$ cat src/rtl/serial_sub_pkg.sv
// Shared types for the serial subtractor: FSM state encoding and counter sizing.
// Latency: n/a (declarations only).
// Backpressure: n/a.
package serial_sub_pkg;

  typedef enum logic [1:0] {
    IDLE = 2'd0,
    RUN  = 2'd1,
    DONE = 2'd2
  } state_t;

  // ceil(log2(n)), never less than 1 so a single-step counter still has a bit
  function automatic int clog2_min1(input int n);
    int r;
    r = 0;
    while ((1 << r) < n) r++;
    return (r < 1) ? 1 : r;
  endfunction

endpackage

$ cat src/rtl/serial_subtractor_sub_digit.sv
// Combinational DIGIT-bit a - b - bin as a ripple of single-bit full-subtract cells.
// Latency: 0 cycles (pure combinational).
// Backpressure: none; also exposes the borrow into the top bit for overflow detection.
module sub_digit #(
  parameter int DIGIT = 1
) (
  input  logic [DIGIT-1:0] a,
  input  logic [DIGIT-1:0] b,
  input  logic             bin,
  output logic [DIGIT-1:0] diff,
  output logic             bout,
  output logic             bmsb
);

  logic [DIGIT:0] bc;

  always_comb begin
    diff  = '0;
    bc    = '0;
    bc[0] = bin;
    for (int i = 0; i < DIGIT; i++) begin
      diff[i]  = a[i] ^ b[i] ^ bc[i];
      bc[i+1]  = (~a[i] & b[i]) | (~(a[i] ^ b[i]) & bc[i]);
    end
  end

  assign bout = bc[DIGIT];
  assign bmsb = bc[DIGIT-1];

endmodule

$ cat src/rtl/serial_subtractor.sv
// Digit-serial d = a - b - barrow_in, DIGIT bits per clock, LSB first; SERIAL_SUB_OVF_EN adds ovf.
// Latency: WIDTH/DIGIT cycles from the accepting edge to the done pulse.
// Backpressure: start is ignored while busy; a start during the done cycle is accepted back-to-back.
module serial_subtractor
  import serial_sub_pkg::*;
#(
  parameter int WIDTH = 8,
  parameter int DIGIT = 1
) (
  input  logic             clk,
  input  logic             rst,
  input  logic             start,
  input  logic [WIDTH-1:0] a,
  input  logic [WIDTH-1:0] b,
  input  logic             barrow_in,
  output logic             busy,
  output logic             done,
  output logic [WIDTH-1:0] d,
  output logic             barrow
`ifdef SERIAL_SUB_OVF_EN
  ,
  output logic             ovf
`endif
);

  localparam int STEPS = WIDTH / DIGIT;
  localparam int CW    = clog2_min1(STEPS);

  generate
    if (WIDTH < 2 || DIGIT < 1 || (WIDTH % DIGIT) != 0) begin : g_bad_cfg
      $error("serial_subtractor: DIGIT must divide WIDTH and WIDTH must be >= 2");
    end
  endgenerate

  state_t           state, state_nxt;
  logic [CW-1:0]    cnt;
  logic [WIDTH-1:0] a_sr, b_sr, res_sr, res_nxt;
  logic             br;
  logic             accept, last;
  logic [DIGIT-1:0] dig_diff;
  logic             dig_bout, dig_bmsb;
  logic [WIDTH+DIGIT-1:0] res_cat;

  sub_digit #(.DIGIT(DIGIT)) u_digit (
    .a    (a_sr[DIGIT-1:0]),
    .b    (b_sr[DIGIT-1:0]),
    .bin  (br),
    .diff (dig_diff),
    .bout (dig_bout),
    .bmsb (dig_bmsb)
  );

  // New digit enters at the top; after STEPS shifts the LSB digit sits at bit 0
  assign res_cat = {dig_diff, res_sr};
  assign res_nxt = res_cat[WIDTH+DIGIT-1:DIGIT];

  always_comb begin
    state_nxt = state;
    accept    = 1'b0;
    last      = 1'b0;
    case (state)
      IDLE: if (start) accept = 1'b1;
      RUN: begin
        if (cnt == CW'(STEPS - 1)) begin
          last      = 1'b1;
          state_nxt = DONE;
        end
      end
      DONE: begin
        if (start) accept = 1'b1;
        else       state_nxt = IDLE;
      end
      default: state_nxt = IDLE;
    endcase
    if (accept) state_nxt = RUN;
  end

  assign busy = (state == RUN);
  assign done = (state == DONE);

  always_ff @(posedge clk or posedge rst) begin
    if (rst) begin
      state  <= IDLE;
      cnt    <= '0;
      a_sr   <= '0;
      b_sr   <= '0;
      res_sr <= '0;
      br     <= 1'b0;
      d      <= '0;
      barrow <= 1'b0;
    end else begin
      state <= state_nxt;
      if (accept) begin
        a_sr <= a;
        b_sr <= b;
        br   <= barrow_in;
        cnt  <= '0;
      end else if (state == RUN) begin
        a_sr   <= a_sr >> DIGIT;
        b_sr   <= b_sr >> DIGIT;
        res_sr <= res_nxt;
        br     <= dig_bout;
        cnt    <= last ? '0 : cnt + 1'b1;
        if (last) begin
          d      <= res_nxt;
          barrow <= dig_bout;
        end
      end
    end
  end

`ifdef SERIAL_SUB_OVF_EN
  // Signed overflow: borrow into the MSB disagrees with the borrow out of it
  always_ff @(posedge clk or posedge rst) begin
    if (rst)       ovf <= 1'b0;
    else if (last) ovf <= dig_bmsb ^ dig_bout;
  end
`else
  logic unused_bmsb;
  assign unused_bmsb = dig_bmsb;
`endif

endmodule
$ cat config.mk
export PLATFORM = asap7
export DESIGN_NAME = serial_subtractor
export DESIGN_NICKNAME = d
export VERILOG_FILES = /design/src/rtl/serial_sub_pkg.sv /design/src/rtl/serial_subtractor_sub_digit.sv /design/src/rtl/serial_subtractor.sv
export SDC_FILE = /design/constraint.sdc
export NUM_CORES = 1
export LEC_CHECK = 0
export BUFFER_PORTS_ARGS = -buffer_cell BUFx2_ASAP7_75t_R
export CAP_MARGIN = 20
export CORE_AREA = 1 1 8.2 8.4
export CORNER = BC
export DETAILED_ROUTE_END_ITERATION = 12
export DIE_AREA = 0 0 9.2 9.4
export PLACE_DENSITY = 0.79
export SYNTH_ARGS = -nofsm -noshare
export SYNTH_HDL_FRONTEND = slang
export SYNTH_SLANG_ARGS = --single-unit
$ cat constraint.sdc
# times in ps, capacitances in fF
create_clock -name clk -period 210 [get_ports clk]
set_clock_uncertainty 15 [all_clocks]
set_input_delay 42 -clock clk [delete_from_list [all_inputs] [get_ports clk]]
set_output_delay 42 -clock clk [all_outputs]
set_load 1 [all_outputs]
$ cat asap7_excerpts/config.mk
# Some lines of asap7/config.mk
# A value set with ?= is a default, which the design's own settings replace.
export DONT_USE_CELLS          = *x1p*_ASAP7* *xp*_ASAP7*
export DONT_USE_CELLS          += SDF* ICG*
export PLACE_DENSITY ?= 0.60
export MIN_ROUTING_LAYER       ?= M2
export MIN_CLK_ROUTING_LAYER   ?= M4
export MAX_ROUTING_LAYER       ?= M7
$ cat asap7_excerpts/tech.lef
# Some lines of asap7/lef/asap7_tech_1x_201209.lef
LAYER M2
  TYPE ROUTING ;
  DIRECTION HORIZONTAL ;
  WIDTH 0.018 ;
  PITCH 0.045 0.036 ;
END M2
LAYER M3
  TYPE ROUTING ;
  DIRECTION VERTICAL ;
  PITCH 0.036 ;
  WIDTH 0.018 ;
END M3
LAYER M4
  TYPE ROUTING ;
  DIRECTION HORIZONTAL ;
  PITCH 0.048 ;
  WIDTH 0.024 ;
END M4
LAYER M5
  TYPE ROUTING ;
  DIRECTION VERTICAL ;
  PITCH 0.048 ;
  WIDTH 0.024 ;
END M5
LAYER M6
  TYPE ROUTING ;
  DIRECTION HORIZONTAL ;
  PITCH 0.064 ;
  WIDTH 0.032 ;
END M6
LAYER M7
  TYPE ROUTING ;
  DIRECTION VERTICAL ;
  PITCH 0.064 ;
  WIDTH 0.032 ;
  TYPE ROUTING ;
  DIRECTION VERTICAL ;
END M7
# Some lines of asap7/lef/asap7sc7p5t_28_R_1x_220121a.lef
SITE asap7sc7p5t
  CLASS CORE ;
  SIZE 0.054 BY 0.270 ;
END asap7sc7p5t
$ cat asap7_excerpts/setRC.tcl
# Some lines of asap7/setRC.tcl
# kohm/um and fF/um, for estimates until the routed wires are extracted.
set_layer_rc -layer M2 -resistance 4.62311E-02 -capacitance 1.84542E-01
set_layer_rc -layer M3 -resistance 3.63251E-02 -capacitance 1.53955E-01
set_layer_rc -layer M4 -resistance 2.03083E-02 -capacitance 1.89434E-01
set_layer_rc -layer M5 -resistance 1.93005E-02 -capacitance 1.71593E-01
set_layer_rc -layer M6 -resistance 1.18619E-02 -capacitance 1.76146E-01
set_layer_rc -layer M7 -resistance 1.25311E-02 -capacitance 1.47030E-01
set_wire_rc -signal -resistance 3.23151E-02 -capacitance 1.73323E-01
set_wire_rc -clock -resistance 5.13971E-02 -capacitance 1.44549E-01
$ cat asap7_excerpts/cells.lib
/* Excerpt of the cell library that the flow read, with its values unchanged. It holds, for a
   selection of cell families, the type with the most total area after synthesis of the first run.
   Some cells of the worst setup path after layout of the first run are included. Some of that
   path's arcs have their delay table, in full. Units and nominal conditions, the same in each file,
   are given once. Other cells, attributes and tables are omitted. */
/* asap7/lib/NLDM/asap7sc7p5t_AO_RVT_FF_nldm_211120.lib.gz */
library (asap7sc7p5t_AO_RVT_FF_nldm_211120) {
  delay_model : table_lookup;
  capacitive_load_unit (1,ff);
  leakage_power_unit : "1pW";
  time_unit : "1ps";
  voltage_unit : "1V";
  input_threshold_pct_fall : 50;
  input_threshold_pct_rise : 50;
  nom_temperature : 0;
  nom_voltage : 0.77;
  output_threshold_pct_fall : 50;
  output_threshold_pct_rise : 50;
  slew_lower_threshold_pct_fall : 10;
  slew_lower_threshold_pct_rise : 10;
  slew_upper_threshold_pct_fall : 90;
  slew_upper_threshold_pct_rise : 90;
  operating_conditions (PVT_0P77V_0C) {
    process : 1;
    temperature : 0;
    voltage : 0.77;
  }
  cell (AOI21x1_ASAP7_75t_R) {
    area : 0.11664;
    leakage_power () {
      value : 80.7926;
    }
    pin (Y) {
      direction : output;
      function : "(!A1 * !B) + (!A2 * !B)";
    }
    pin (A1) {
      direction : input;
      capacitance : 1.23979;
    }
    pin (A2) {
      direction : input;
      capacitance : 1.08977;
    }
    pin (B) {
      direction : input;
      capacitance : 1.24162;
    }
  }
}
/* asap7/lib/NLDM/asap7sc7p5t_INVBUF_RVT_FF_nldm_220122.lib.gz */
library (asap7sc7p5t_INVBUF_RVT_FF_nldm_211120) {
  lu_table_template (delay_template_7x7_x1) {
    variable_1 : input_net_transition;
    variable_2 : total_output_net_capacitance;
  }
  cell (BUFx2_ASAP7_75t_R) {
    area : 0.0729;
    pin (Y) {
      direction : output;
      function : "A";
      timing () {
        related_pin : "A";
        timing_sense : positive_unate;
        timing_type : combinational;
        cell_fall (delay_template_7x7_x1) {
          index_1 ("5, 10, 20, 40, 80, 160, 320");
          index_2 ("1.44, 2.88, 5.76, 11.52, 23.04, 46.08, 92.16");
          values ( \
            "13.3951, 15.6055, 19.421, 26.363, 39.8217, 66.6058, 120.096", \
            "15.033, 17.2451, 21.0313, 27.9712, 41.4448, 68.2199, 121.71", \
            "18.1586, 20.3794, 24.1683, 31.066, 44.5322, 71.325, 124.821", \
            "22.9131, 25.2633, 29.1814, 36.1697, 49.6531, 76.4239, 129.922", \
            "29.5341, 32.0679, 36.0939, 43.2757, 56.7233, 83.4518, 136.725", \
            "38.7051, 41.5085, 45.8997, 53.2235, 66.7106, 93.3994, 146.873", \
            "51.8613, 55.0698, 59.9474, 67.7138, 81.4166, 108.192, 161.789" \
          );
        }
      }
    }
    pin (A) {
      direction : input;
      capacitance : 0.577042;
    }
  }
  cell (INVx1_ASAP7_75t_R) {
    area : 0.04374;
    leakage_power () {
      value : 32.6162;
    }
    pin (Y) {
      direction : output;
      function : "!A";
    }
    pin (A) {
      direction : input;
      capacitance : 0.683716;
    }
  }
}
/* asap7/lib/NLDM/asap7sc7p5t_SIMPLE_RVT_FF_nldm_211120.lib.gz */
library (asap7sc7p5t_SIMPLE_RVT_FF_nldm_250407) {
  lu_table_template (delay_template_7x7) {
    variable_1 : input_net_transition;
    variable_2 : total_output_net_capacitance;
  }
  cell (AND2x2_ASAP7_75t_R) {
    area : 0.08748;
    pin (Y) {
      direction : output;
      function : "(A * B)";
      timing () {
        related_pin : "A";
        timing_sense : positive_unate;
        timing_type : combinational;
        cell_fall (delay_template_7x7) {
          index_1 ("5, 10, 20, 40, 80, 160, 320");
          index_2 ("1.44, 2.88, 5.76, 11.52, 23.04, 46.08, 92.16");
          values ( \
            "14.7889, 17.0451, 20.8803, 27.86, 41.3652, 68.1907, 121.715", \
            "16.4898, 18.7461, 22.5859, 29.5735, 43.0813, 69.8785, 123.438", \
            "19.8157, 22.0731, 25.917, 32.9184, 46.4411, 73.2667, 126.787", \
            "25.0816, 27.4386, 31.3662, 38.4146, 51.9648, 78.7589, 132.277", \
            "32.54, 35.0937, 39.1746, 46.3279, 59.9448, 86.7175, 140.217", \
            "43.3031, 46.1448, 50.5439, 57.8752, 71.442, 98.2539, 151.8", \
            "59.4116, 62.6412, 67.507, 75.2738, 89.032, 115.719, 169.205" \
          );
        }
      }
    }
    pin (A) {
      direction : input;
      capacitance : 0.565527;
    }
    pin (B) {
      direction : input;
      capacitance : 0.577011;
    }
  }
  cell (AND3x1_ASAP7_75t_R) {
    area : 0.08748;
    cell_leakage_power : 64.4823;
    leakage_power () {
      value : 64.4823;
    }
    pin (Y) {
      direction : output;
      function : "(A * B * C)";
    }
    pin (A) {
      direction : input;
      capacitance : 0.653322;
    }
    pin (B) {
      direction : input;
      capacitance : 0.612447;
    }
    pin (C) {
      direction : input;
      capacitance : 0.645417;
    }
  }
}
/* asap7/lib/NLDM/asap7sc7p5t_SEQ_RVT_FF_nldm_220123.lib */
library (asap7sc7p5t_SEQ_RVT_FF_nldm_220123) {
  lu_table_template (delay_template_7x7) {
    variable_1 : input_net_transition;
    variable_2 : total_output_net_capacitance;
  }
  cell (DFFASRHQNx1_ASAP7_75t_R) {
    area : 0.37908;
    leakage_power () {
      value : 190.671;
    }
    pin (QN) {
      direction : output;
      function : "IQN";
      timing () {
        related_pin : "CLK";
        timing_sense : non_unate;
        timing_type : rising_edge;
        cell_fall (delay_template_7x7) {
          index_1 ("5, 10, 20, 40, 80, 160, 320");
          index_2 ("0.72, 1.44, 2.88, 5.76, 11.52, 23.04, 46.08");
          values ( \
            "36.5224, 40.4407, 46.7566, 56.3899, 71.9257, 99.6584, 153.253", \
            "38.0546, 41.9779, 48.2945, 57.9249, 73.4601, 101.169, 154.744", \
            "40.8568, 44.7739, 51.0991, 60.73, 76.2625, 103.966, 157.508", \
            "45.0069, 48.9207, 55.2367, 64.8754, 80.4174, 108.155, 161.747", \
            "50.5199, 54.4289, 60.7485, 70.3828, 85.9414, 113.695, 167.257", \
            "57.7569, 61.6462, 67.9493, 77.5765, 93.1119, 120.851, 174.49", \
            "66.8251, 70.6945, 76.9778, 86.5942, 102.135, 129.85, 183.41" \
          );
        }
      }
    }
    pin (CLK) {
      direction : input;
      capacitance : 0.503152;
    }
    pin (D) {
      direction : input;
      capacitance : 0.623429;
    }
    pin (RESETN) {
      direction : input;
      capacitance : 0.802909;
    }
    pin (SETN) {
      direction : input;
      capacitance : 1.16446;
    }
    ff (IQN,IQNN) {
      clear : "!SETN";
      clocked_on : "CLK";
      next_state : "!D";
      preset : "!RESETN";
    }
  }
}
# Word level (Yosys, flattened, before mapping)
# Index checks and enable logic that the tools add are counted.
# totals
reg_bits,39
in_bits,20
wordCells,46
# op_classes
addsub,1
eq_ne,6
mux,17
n_bitwise,8
n_reduce_logical,6
# ops
op,n
2-to-1 mux 8 bit,4
2-to-1 mux 3 bit,3
2-to-1 mux 1 bit,6
2-to-1 mux 2 bit,3
one-hot mux 2 bit (3 select lines),1
AND reduction 3 bit,2
adder 3 x 1 -> 3 bit (second input constant),1
== test 3 bit (second input constant),1
!= test 3 x 1 -> 1 bit (second input constant),1
!= test 3 x 2 -> 1 bit (second input constant),1
inverter 1 bit,3
bitwise AND 1 bit,2
== test 2 x 1 -> 1 bit (second input constant),1
== test 2 bit (second input constant),1
logical NOT 2 bit,1
!= test 2 bit (second input constant),1
AND reduction 2 bit,1
nonzero test 2 bit,1
OR reduction 2 bit,1
XOR 1 bit,2
bitwise OR 1 bit,1

# Depth between registers and ports, before layout
# Gate-level depths: netlist of the first run.
# depth
ltp_word,6
ltp_mapped,5
mapped_depth_nobuf,5

# Hierarchy
# Synthesis of the first run repeated with hierarchy kept, for this count alone.
# unflattened
hier_cells,185
area_unflattened_um2,28.548
# by_module_without_submodules
mod,instances,cells_each,area_per_inst_um2,seq_area_each_um2
serial_subtractor,1,181,28.125,14.405
sub_digit,1,4,0.423,0.000

# Worst setup path before layout of the first run
# No wires, ideal clock.
# synth_timing
path_type,reg2out
start,register state[0]
end,output done
t_arrival_ps,113.2
slack_ps,39.8
stages_incl_launch_ff,4
cell_sequence,DFFASRHQNx1 BUFx3 BUFx3 AND2x2
# synth_via
elab_chain_cells,1
# synth_lines
item,line,source
"start, declared",serial_subtractor.sv:35,"state_t state, state_nxt;"
"start signal, assigned",serial_subtractor.sv:92,state <= state_nxt;
== test 2 bit,serial_subtractor.sv:79,assign done = (state == DONE);
"end, declared",serial_subtractor.sv:17,"output logic done,"
# No other way between the ends.

# Worst setup path in the final report of the first run
# Ends and elaborated chain as after synthesis.

# Cells and area after synthesis of the first run, for the excerpt's cell types
# synth_cell_usage
cell_type,n,total_area_um2
DFFASRHQNx1,38,14.405
AND3x1,24,2.100
AOI21x1,16,1.866
INVx1,31,1.356
BUFx2,9,0.656
AND2x2,1,0.087
types not in the excerpt (23),62,7.786
total,181,28.256

# Slew, load and delay along the final worst setup path of the first run
# Extracted parasitics: loads include the wires, and delays are computed at the effective capacitance, not at the whole load.
# layout_path_start
path_type,reg2out
launch_clk_at_ps,38.9
# layout_path_arcs
cell_type,pins,edges,input_wire_delay_ps,input_slew_ps,fanout,output_load_fF,arc_delay_ps
DFFASRHQNx1,CLK to QN,rise to fall,0.0,26.4,1,1.35,45.6
BUFx6f,A to Y,fall to fall,0.0,18.4,5,6.11,17.5
BUFx6f,A to Y,fall to fall,0.8,9.5,11,8.20,15.2
AND2x2,A to Y,fall to fall,2.0,12.9,1,0.86,16.5
BUFx2,A to Y,fall to fall,0.1,6.1,1,1.18,13.3
# layout_path_end
t_arrival_ps,150.1
required_ps,153.0
slack_ps,2.9

==> metrics, run 1 <==
run status=finished clean; post-route antenna net violation count=0; remaining max-slew budget at the tightest pin=73.96%; unrepaired setup endpoints after global routing=no; IR Drop Worst-Case VDD=8.575 mV; synthesized instance count=around 180; total length of routed M4 wires=46 um; net count reported at finish=roughly 280; switching part of the total=37.16%; clock net sink count=38; GPL Wtd Cong=0.5441; Internal=901.3 uW; floorplan row count=27; filler cell count=284; DR pass1 iterations=4; Floorplan Core Area=around 52 um2; part of the power in registers=38.7%; shortest period the worst path allows=just over 200 ps; largest area contributor in the synthesized netlist=DFFASRHQNx1_ASAP7_75t_R; number of distinct library cell variants in the gate-level netlist after synthesis=29; drt wl/cell=roughly 1.5 um; ratio of cells with drive above 1 in the final layout=a little over a quarter; cells taking the most area after synthesis=DFFASRHQNx1_ASAP7_75t_R (51%), AND3x1_ASAP7_75t_R (7.4%), AOI21x1_ASAP7_75t_R (6.6%); IO Count=31; Clk Latency, worst-skew pair=39 ps; total track usage=under 10%; crit-path max FO=11; clock root buffer master=BUFx2_ASAP7_75t_R; P per Cell Area=slightly above 40000 nW/um2; total clock buffers created by CTS=5; Finish-stage setup viols=0; routed wire length=~470 um; Longest Clk Path Bufs=2; proportion of power drawn by the clock network=13.3%; area of the mapped netlist=~28 um2; DR vias/cell=6.178; clock-pin slew of the registers on the worst-case setup and hold paths=roughly 26 ps; share of async-settable or async-resettable flops after synthesis=100.0%; final count of hold timing violations=0; htree depth=2; Die Footprint=~86 um2; critical path endpoint category=primary output; IO buf count=30; Hold Path Class=in2async; Net Sw Power=~530 uW; overall die height=9.400 um; Post-route DRC=0; Yosys top cell area share=50.98%; total inserted antenna cells=0; wire length of the first global-routing pass=between 700 and 800 um; max-cap violation count=0; data arrival time of the critical path=150 ps; Setup Crit Path Kind=reg2out; part of the Yosys area used for sequential elements=50.98%; initial cell density of the core=54.38%; largest net degree at the start of global routing=39; vias in the first global route=between 1500 and 2000; maximum clock rate=between 4 and 5 GHz; detailed router's first-iteration violation count=50; gr ovfl total=0; DRT M2 WL=about 170 um; fraction of the cycle the final worst path needs=about 99%; total M3 wirelength after detailed routing=approximately 230 um; relative area change from synthesis to final layout=22.50%; average size of a mapped cell=0.1561 um2; sum of net half-perimeters after detailed placement=334.5 um; setup ws final=about 2.9 ps; pre-CTS setup slack=approximately 25 ps; Worst Path Required=around 150 ps; most frequently used cell type in the post-synthesis netlist=DFFASRHQNx1_ASAP7_75t_R; Leakage Power=between 0.015 and 0.02 uW; most frequently used flop master after synthesis=DFFASRHQNx1_ASAP7_75t_R; combinational share of power=47.9%; post-route setup TNS=0 ps; Critical Path Start Type=flip-flop; top post-synthesis cells by count=DFFASRHQNx1_ASAP7_75t_R (38), INVx1_ASAP7_75t_R (31), AND3x1_ASAP7_75t_R (24); number of synthesized register bits=38; TritonCTS clock tree=built; count of warnings emitted by yosys=1; Max Transition Viols Final=0; Worst Tran Pin Value=about 83 ps; count of vias placed by the detailed router=between 1500 and 2000; Horiz. Die Dim=between 9 and 10 um
## kinds of logic (layout without fill, tap and decap cells)
kind of cell	count (synthesis)	in the layout	synth area share, %
flops	38	38	50.98
buf+inv	49	86	10.17
compound gates	45	45	22.39
other cells	1	38	0.1548
fa+ha+maj	1	1	0.7224
simple gates	47	47	15.58
## final timing paths
kind                            from        end  slack [ps]  cells past startpoint
max                         state[0]       done           3                      4
min                              rst    a_sr[1]           3                      3
max reg2reg                 state[1]       d[6]          21                      3
min reg2reg                res_sr[1]  res_sr[1]          24                      1
max in group asynchronous        rst   state[0]         156                      3
min in group clk                a[6]    a_sr[6]           3                      3
## area by class of cell
type | count | area, um2 | area share [%]
sequential | 38 | 14.41 | 41.62
multi-input combinational | 93 | 10.94 | 31.59
timing repair buffer | 44 | 3.572 | 10.32
tie | 38 | 1.662 | 4.802
tap | 54 | 1.575 | 4.549
inverter | 34 | 1.560 | 4.507
clock buffer | 7 | 0.8311 | 2.401
clock inverter | 1 | 0.07290 | 0.2106
## routing by layer
| layer | up-vias | track usage [%] | part of all wire (%) |
|---|---|---|---|
| M7 | - | 0 | 0 |
| M6 | 0 | 0 | 0 |
| M5 | 0 | 2.588 | 4.5 |
| M4 | 22 | 2.422 | 9.8 |
| M3 | 118 | 13.05 | 48 |
| M2 | 1042 | 16.42 | 37 |
| M1 | 727 | - | - |
## worst max-delay path: stages, from the launching register on
cell                     delay [ps]
DFFASRHQNx1_ASAP7_75t_R          46
BUFx6f_ASAP7_75t_R               17
BUFx6f_ASAP7_75t_R               15
AND2x2_ASAP7_75t_R               17
BUFx2_ASAP7_75t_R                13
## power by group through the flow
stage,Clock (uW),Sequential (uW),Combinational (uW)
2_1_floorplan,0,550,579
3_3_place_gp,0,572,634
3_5_place_dp,0,574,641
4_1_cts,193,557,671
5_1_grt,201,564,723
6_report,191,556,688
## flip-flops by register name, indices dropped and copies added, names as in the netlist
name	count
res_sr	7
state	2
cnt	3
b_sr	8
br	1
barrow	1
d	8
a_sr	8
## stage by stage
stage,hold slack (ps),utilization [%],instance area (um2),cells,power [uW]
finish,2.777,66.61,34.61,309,1434
global route,1.929,66.61,34.61,309,1488
CTS,3.021,66.08,34.34,306,1420
detailed placement,24.23,63.64,33.07,295,1215
global placement,24.15,63.64,33.07,295,1206
floorplan,22.68,-,29.87,218,1129
## what timing repair did
| action | in CTS | in global routing |
|---|---|---|
| hold endpoints to repair | 1 | 0 |
| endpoints found under the setup margin | 2 | 2 |
| gates resized for setup | 1 | 1 |
| hold buffers | 1 | 0 |
| setup buffers | 2 | 3 |
## cells in the final DEF, fill, tap and decap left out
cell / count
DFFASRHQNx1_ASAP7_75t_R: 38
AO31x2_ASAP7_75t_R: 7
NAND2x2_ASAP7_75t_R: 1
BUFx3_ASAP7_75t_R: 10
BUFx6f_ASAP7_75t_R: 3
FAx1_ASAP7_75t_R: 1
INVx3_ASAP7_75t_R: 3
NAND2x1_ASAP7_75t_R: 2
BUFx2_ASAP7_75t_R: 36
INVx1_ASAP7_75t_R: 31
OA211x2_ASAP7_75t_R: 1
NOR2x1_ASAP7_75t_R: 1
NOR3x1_ASAP7_75t_R: 1
OR5x1_ASAP7_75t_R: 1
OAI21x1_ASAP7_75t_R: 2
TIEHIx1_ASAP7_75t_R: 38
OR3x1_ASAP7_75t_R: 7
OA21x2_ASAP7_75t_R: 1
AND3x1_ASAP7_75t_R: 24
INVx2_ASAP7_75t_R: 1
AO221x1_ASAP7_75t_R: 9
AND4x1_ASAP7_75t_R: 9
AND2x2_ASAP7_75t_R: 1
BUFx12_ASAP7_75t_R: 2
AOI221x1_ASAP7_75t_R: 1
OA31x2_ASAP7_75t_R: 1
AOI21x1_ASAP7_75t_R: 16
AO32x1_ASAP7_75t_R: 1
AO21x1_ASAP7_75t_R: 6
Note: power is estimated with default switching activity, not from simulation.
==> run 2: changes to the inputs <==
--- a/config.mk
+++ b/config.mk
@@ -7,11 +7,11 @@
 export LEC_CHECK = 0
 export BUFFER_PORTS_ARGS = -buffer_cell BUFx2_ASAP7_75t_R
 export CAP_MARGIN = 20
-export CORE_AREA = 1 1 8.2 8.4
+export CORE_AREA = 1 1 7.3 9
 export CORNER = BC
 export DETAILED_ROUTE_END_ITERATION = 12
-export DIE_AREA = 0 0 9.2 9.4
-export PLACE_DENSITY = 0.79
+export DIE_AREA = 0 0 8.3 10
+export PLACE_DENSITY = 0.82
 export SYNTH_ARGS = -nofsm -noshare
 export SYNTH_HDL_FRONTEND = slang
 export SYNTH_SLANG_ARGS = --single-unit
==> constraint.sdc (replaced) <==
# times in ps, capacitances in fF
create_clock -name clk -period 260 [get_ports clk]
set_clock_uncertainty 15 [all_clocks]
set_input_delay 52 -clock clk [delete_from_list [all_inputs] [get_ports clk]]
set_output_delay 52 -clock clk [all_outputs]
set_load 1 [all_outputs]
==> metrics, run 2 (synthesized netlist as in run 1, its figures left out) <==
post-route setup TNS=0 ps (unchanged); total inserted antenna cells=0 (unchanged); routed wire length=451 um (was 468 um); DRT M2 WL=159 um (was 174 um); vias in the first global route=1812 (was 1655); wire length of the first global-routing pass=788 um (was 773 um); Die Footprint=83.00 um2 (was 86.48 um2); relative area change from synthesis to final layout=20.33% (was 22.50%); clock root buffer master=BUFx2_ASAP7_75t_R (unchanged); Setup Crit Path Kind=reg2out (unchanged); total clock buffers created by CTS=5 (unchanged); GPL Wtd Cong=0.5052 (was 0.5441); clock-pin slew of the registers on the worst-case setup and hold paths=26 ps (about the same); Placed Instances=296 (was 295); DR pass1 iterations=3 (was 4); run status=finished clean (unchanged); net count reported at finish=268 (was 275); worst hold margin=10.52 ps (was 2.777 ps); Floorplan Core Area=49.05 um2 (was 51.96 um2); IO buf count=30 (unchanged); family with the most delay on the worst path=flip-flops (was buffers and inverters); floorplan row count=29 (was 27); Leakage Power=0.01457 uW (was 0.01503 uW); final count of hold timing violations=0 (unchanged); fraction of the cycle the final worst path needs=approximately nine tenths; critical path endpoint category=primary output (unchanged); IO Count=31 (unchanged); drt wl/cell=1.474 um (was 1.515 um); ratio of cells with drive above 1 in the final layout=24.19% (was 26.27%); Post-route DRC=0 (unchanged); remaining max-slew budget at the tightest pin=72.92% (was 73.96%); Critical Path Start Type=flip-flop (unchanged); total length of routed M4 wires=40 um (was 46 um); post-CTS repair timing setup buffer count=2 (unchanged); post-route antenna net violation count=0 (unchanged); overall die height=10 um (was 9.400 um); Clk Latency, worst-skew pair=39 ps (about the same); # resized after CTS=0 (was 1); series of cell instances along the critical path=INVx3 > NAND2x2 > INVx2 > BUFx2 (was BUFx6f > BUFx6f > AND2x2 > BUFx2); Layout Cells excl Fill=306 (was 309); sum of net half-perimeters after detailed placement=323.2 um (was 334.5 um); total M3 wirelength after detailed routing=229 um (was 225 um); biggest registers after layout=a_sr x8, b_sr x8, d x8 (unchanged); DR vias/cell=6.111 (was 6.178); unrepaired setup endpoints after global routing=no (unchanged); clock net sink count=38 (unchanged); Crit-path slowest cell=DFFASRHQNx1_ASAP7_75t_R (unchanged); P per Cell Area=33050 nW/um2 (was 41440 nW/um2); initial cell density of the core=57.61% (was 54.38%); Max Transition Viols Final=0 (unchanged); shortest period the worst path allows=about 240 ps; Worst Path Required=193 ps (was 153 ps); Worst Tran Pin Value=86.67 ps (was 83.34 ps); filler cell count=266 (was 284); slowest stage delay, CP=54 ps (was 46 ps); placed instance area=32.92 um2 (was 33.07 um2); total track usage=7.396% (was 7.000%); Net Sw Power=424.5 uW (was 533.0 uW); number of buffers and inverters on the critical path=3 (unchanged); WHS Path Cells=2; Longest Clk Path Bufs=2 (unchanged); part of the power in registers=40.2% (was 38.7%); crit-path max FO=11 (unchanged); Hold Path Class=in2reg (was in2async); highest metal layer with signal wires=M5 (unchanged); largest net degree at the start of global routing=39 (unchanged); max-cap violation count=0 (unchanged); combinational share of power=46.1% (was 47.9%); Finish-stage setup viols=0 (unchanged); proportion of power drawn by the clock network=13.7% (was 13.3%); TritonCTS clock tree=built (unchanged); htree depth=2 (unchanged); Internal=699.4 uW (was 901.3 uW); commonest non-fill, non-tap cells in the layout=DFFASRHQNx1_ASAP7_75t_R (38), TIEHIx1_ASAP7_75t_R (38), BUFx2_ASAP7_75t_R (35) (was DFFASRHQNx1_ASAP7_75t_R (38), TIEHIx1_ASAP7_75t_R (38), BUFx2_ASAP7_75t_R (36)); length in cells of the worst reg-to-reg path=4 (was 3); Horiz. Die Dim=8.300 um (was 9.200 um); count of vias placed by the detailed router=1870 (was 1909); final non-filler cell area=34.00 um2 (was 34.61 um2); detailed router's first-iteration violation count=37 (was 50); IR Drop Worst-Case VDD=7.133 mV (was 8.575 mV); critical path depth in cells=4 (unchanged); gr ovfl total=0 (unchanged); switching part of the total=37.77% (was 37.16%); data arrival time of the critical path=169 ps (was 150 ps); number of hold buffers added after cts=0 (was 1); maximum clock rate=4.239 GHz
run 2: power by group through the flow:
stage                     Combinational (uW)  Sequential [uW]  Clock (uW)
after floorplan                          468              444           0
after global placement                   506              460           0
after global routing                     546              458         161
after detailed placement                 511              462           0
after CTS                                519              452         155
final                                    518              451         154
run 2: worst paths after layout:
check | start | slack [ps] | endpoint
worst max-delay path | state[0] | 24 | busy
worst min-delay path | b[7] | 11 | b_sr[7]
worst max register to register | state[1] | 55 | d[2]
worst min register to register | d[5] | 25 | d[5]
max in group asynchronous | rst | 186 | d[2]
min in group asynchronous | rst | 20 | b_sr[3]
run 2: cell type report:
class	count	area (um2)	share of cell area, %
multi-input cells	93	10.94	32.16
repair buffers	37	2.858	8.405
tie cells	38	1.662	4.889
inverters	34	1.545	4.545
clock buffers	7	0.8311	2.444
well taps	58	1.691	4.974
clock inverters	1	0.07290	0.2144
flip-flops and latches	38	14.41	42.37
run 2: per-stage QoR:
stage	setup slack, ps	util, %	total power (uW)
CTS	23.66	69.32	1126
global placement	49.33	67.12	966.0
finish	24.09	69.32	1124
global route	15.63	69.32	1165
detailed placement	47.03	67.12	973.3
floorplan	79.80	-	912.0
run 2: metal layers:
layer	track usage, %	vias up
M7	0	-
M6	0	0
M5	2.659	0
M4	2.895	23
M3	14.66	110
M2	16.12	1024
M1	-	713
==> run 3: changes to the inputs <==
--- a/config.mk
+++ b/config.mk
@@ -7,10 +7,10 @@
 export LEC_CHECK = 0
 export BUFFER_PORTS_ARGS = -buffer_cell BUFx2_ASAP7_75t_R
 export CAP_MARGIN = 20
-export CORE_AREA = 1 1 7.3 9
+export CORE_AREA = 2.5 2.5 8.8 10.5
 export CORNER = BC
 export DETAILED_ROUTE_END_ITERATION = 12
-export DIE_AREA = 0 0 8.3 10
+export DIE_AREA = 0 0 11.3 13
 export PLACE_DENSITY = 0.82
 export SYNTH_ARGS = -nofsm -noshare
 export SYNTH_HDL_FRONTEND = slang
==> metrics, run 3 (synthesized netlist as in run 1, its figures left out) <==
pre-CTS setup slack=52.40 ps (was 47.03 ps); Finish-stage setup viols=0 (unchanged); floorplan row count=28 (was 29); remaining max-slew budget at the tightest pin=72.99% (was 72.92%); clock net sink count=38 (unchanged); relative area change from synthesis to final layout=19.09% (was 20.33%); data arrival time of the critical path=184 ps (was 169 ps); largest net degree at the start of global routing=39 (unchanged); Longest Clk Path Bufs=2 (unchanged); Floorplan Core Area=46.95 um2 (was 49.05 um2); total clock buffers created by CTS=5 (unchanged); DR pass1 iterations=2 (was 3); P per Cell Area=32860 nW/um2 (was 33050 nW/um2); post-CTS repair timing setup buffer count=0 (was 2); Post-route DRC=0 (unchanged); Worst Path Required=193 ps (about the same); total inserted antenna cells=0 (unchanged); TritonCTS clock tree=built (unchanged); commonest non-fill, non-tap cells in the layout=DFFASRHQNx1_ASAP7_75t_R (38), TIEHIx1_ASAP7_75t_R (38), BUFx2_ASAP7_75t_R (36) (was DFFASRHQNx1_ASAP7_75t_R (38), TIEHIx1_ASAP7_75t_R (38), BUFx2_ASAP7_75t_R (35)); post-route antenna net violation count=0 (unchanged); proportion of power drawn by the clock network=12.9% (was 13.7%); Clk Latency, worst-skew pair=38 ps (was 39 ps); Leakage Power=0.01414 uW (was 0.01457 uW); Hold Path Class=in2reg (unchanged); DRT M2 WL=182 um (was 159 um); maximum clock rate=3.987 GHz (was 4.239 GHz); htree depth=2 (unchanged); total length of routed M4 wires=47 um (was 40 um); combinational share of power=46.2% (was 46.1%); DR vias/cell=6.149 (was 6.111); fraction of the cycle the final worst path needs=96.47% (was 90.73%); Net Sw Power=417.7 uW (was 424.5 uW); vias in the first global route=1640 (was 1812); gr ovfl total=0 (unchanged); Internal=688.1 uW (was 699.4 uW); shortest period the worst path allows=250.8 ps (was 235.9 ps); # resized after CTS=0 (unchanged); total M3 wirelength after detailed routing=234 um (was 229 um); Critical Path Start Type=flip-flop (unchanged); part of the power in registers=40.9% (was 40.2%); Horiz. Die Dim=11.30 um (was 8.300 um); number of hold buffers added after cts=0 (unchanged); biggest registers after layout=a_sr x8, b_sr x8, d x8 (unchanged); GPL Wtd Cong=0.4928 (was 0.5052); Max Transition Viols Final=0 (unchanged); overall die height=13 um (was 10 um); crit-path max FO=11 (unchanged); total track usage=4.187% (was 7.396%); initial cell density of the core=60.19% (was 57.61%); final count of hold timing violations=0 (unchanged); sum of net half-perimeters after detailed placement=381.9 um (was 323.2 um); unrepaired setup endpoints after global routing=no (unchanged); routed wire length=498 um (was 451 um); post-route setup TNS=0 ps (unchanged); max-cap violation count=0 (unchanged); switching part of the total=37.77% (about the same); Worst Tran Pin Value=86.42 ps (was 86.67 ps); wire length of the first global-routing pass=798 um (was 788 um); drt wl/cell=1.649 um (was 1.474 um); IO Count=31 (unchanged); filler cell count=262 (was 266); net count reported at finish=266 (was 268); critical path endpoint category=primary output (unchanged); Setup Crit Path Kind=reg2out (unchanged); area taken by multi-input logic gates=10.94 um2 (unchanged); ratio of cells with drive above 1 in the final layout=23.58% (was 24.19%); Die Footprint=146.9 um2 (was 83.00 um2); clock root buffer master=BUFx2_ASAP7_75t_R (unchanged); IR Drop Worst-Case VDD=6.460 mV (was 7.133 mV); area taken by flip-flops and latches=14.41 um2 (unchanged); count of vias placed by the detailed router=1857 (was 1870); clock-pin slew of the registers on the worst-case setup and hold paths=24 ps (was 26 ps); IO buf count=30 (unchanged); setup ws final=9.186 ps (was 24.09 ps); run status=finished clean (unchanged); PnR Total Power=1106 uW (was 1124 uW); detailed router's first-iteration violation count=50 (was 37)
## run 3: changes by cell type in the layout (fill, tap and decap cells not counted), sizes merged
cell  previous run  this run
BUF             44        43
INV             35        34
## run 3: per-stage QoR
step	hold WS, ps	cells	utilization (%)	area [um2]
floorplan	22.68	218	-	29.87
global placement	24.37	294	69.88	32.81
detailed placement	24.55	294	69.88	32.81
CTS	11.40	302	71.68	33.65
global route	9.641	302	71.68	33.65
finish	11.99	302	71.68	33.65
## run 3: power groups by stage
stage	Clock [uW]	Combinational [uW]	Sequential (uW)
finish	143	510	453
global route	150	538	459
CTS	144	515	454
detailed placement	0	512	461
global placement	0	507	458
floorplan	0	468	444
## run 3: final timing paths
check | cells after the start | start | end | slack (ps)
min in group asynchronous | 3 | rst | b_sr[3] | 22
max in group asynchronous | 3 | rst | a_sr[4] | 185
worst min-delay path | 2 | b[7] | b_sr[7] | 12
worst min register to register | 1 | d[3] | d[3] | 25
worst max register to register | 3 | state[1] | d[1] | 47
worst max-delay path | 3 | state[1] | busy | 9
## run 3: per-layer routing
| metal | GRT usage, % | part of all wire, % |
|---|---|---|
| M7 | 0 | 0 |
| M6 | 0 | 0 |
| M3 | 7.785 | 47 |
| M4 | 1.838 | 9.4 |
| M2 | 9.140 | 37 |
| M5 | 1.774 | 6.8 |
## run 3: worst max-delay path: stages (launching register included)
cell and delay, ps:
DFFASRHQNx1_ASAP7_75t_R 67, NAND2x2_ASAP7_75t_R 36, INVx2_ASAP7_75t_R 22, BUFx2_ASAP7_75t_R 20
## run 3: area by class of cell
class | count | share of cell area (%)
Sequential cell | 38 | 42.81
Multi-Input combinational cell | 93 | 32.50
Timing Repair Buffer | 35 | 7.799
Tie cell | 38 | 4.939
Tap cell | 56 | 4.853
Inverter | 34 | 4.593
Clock buffer | 8 | 2.513
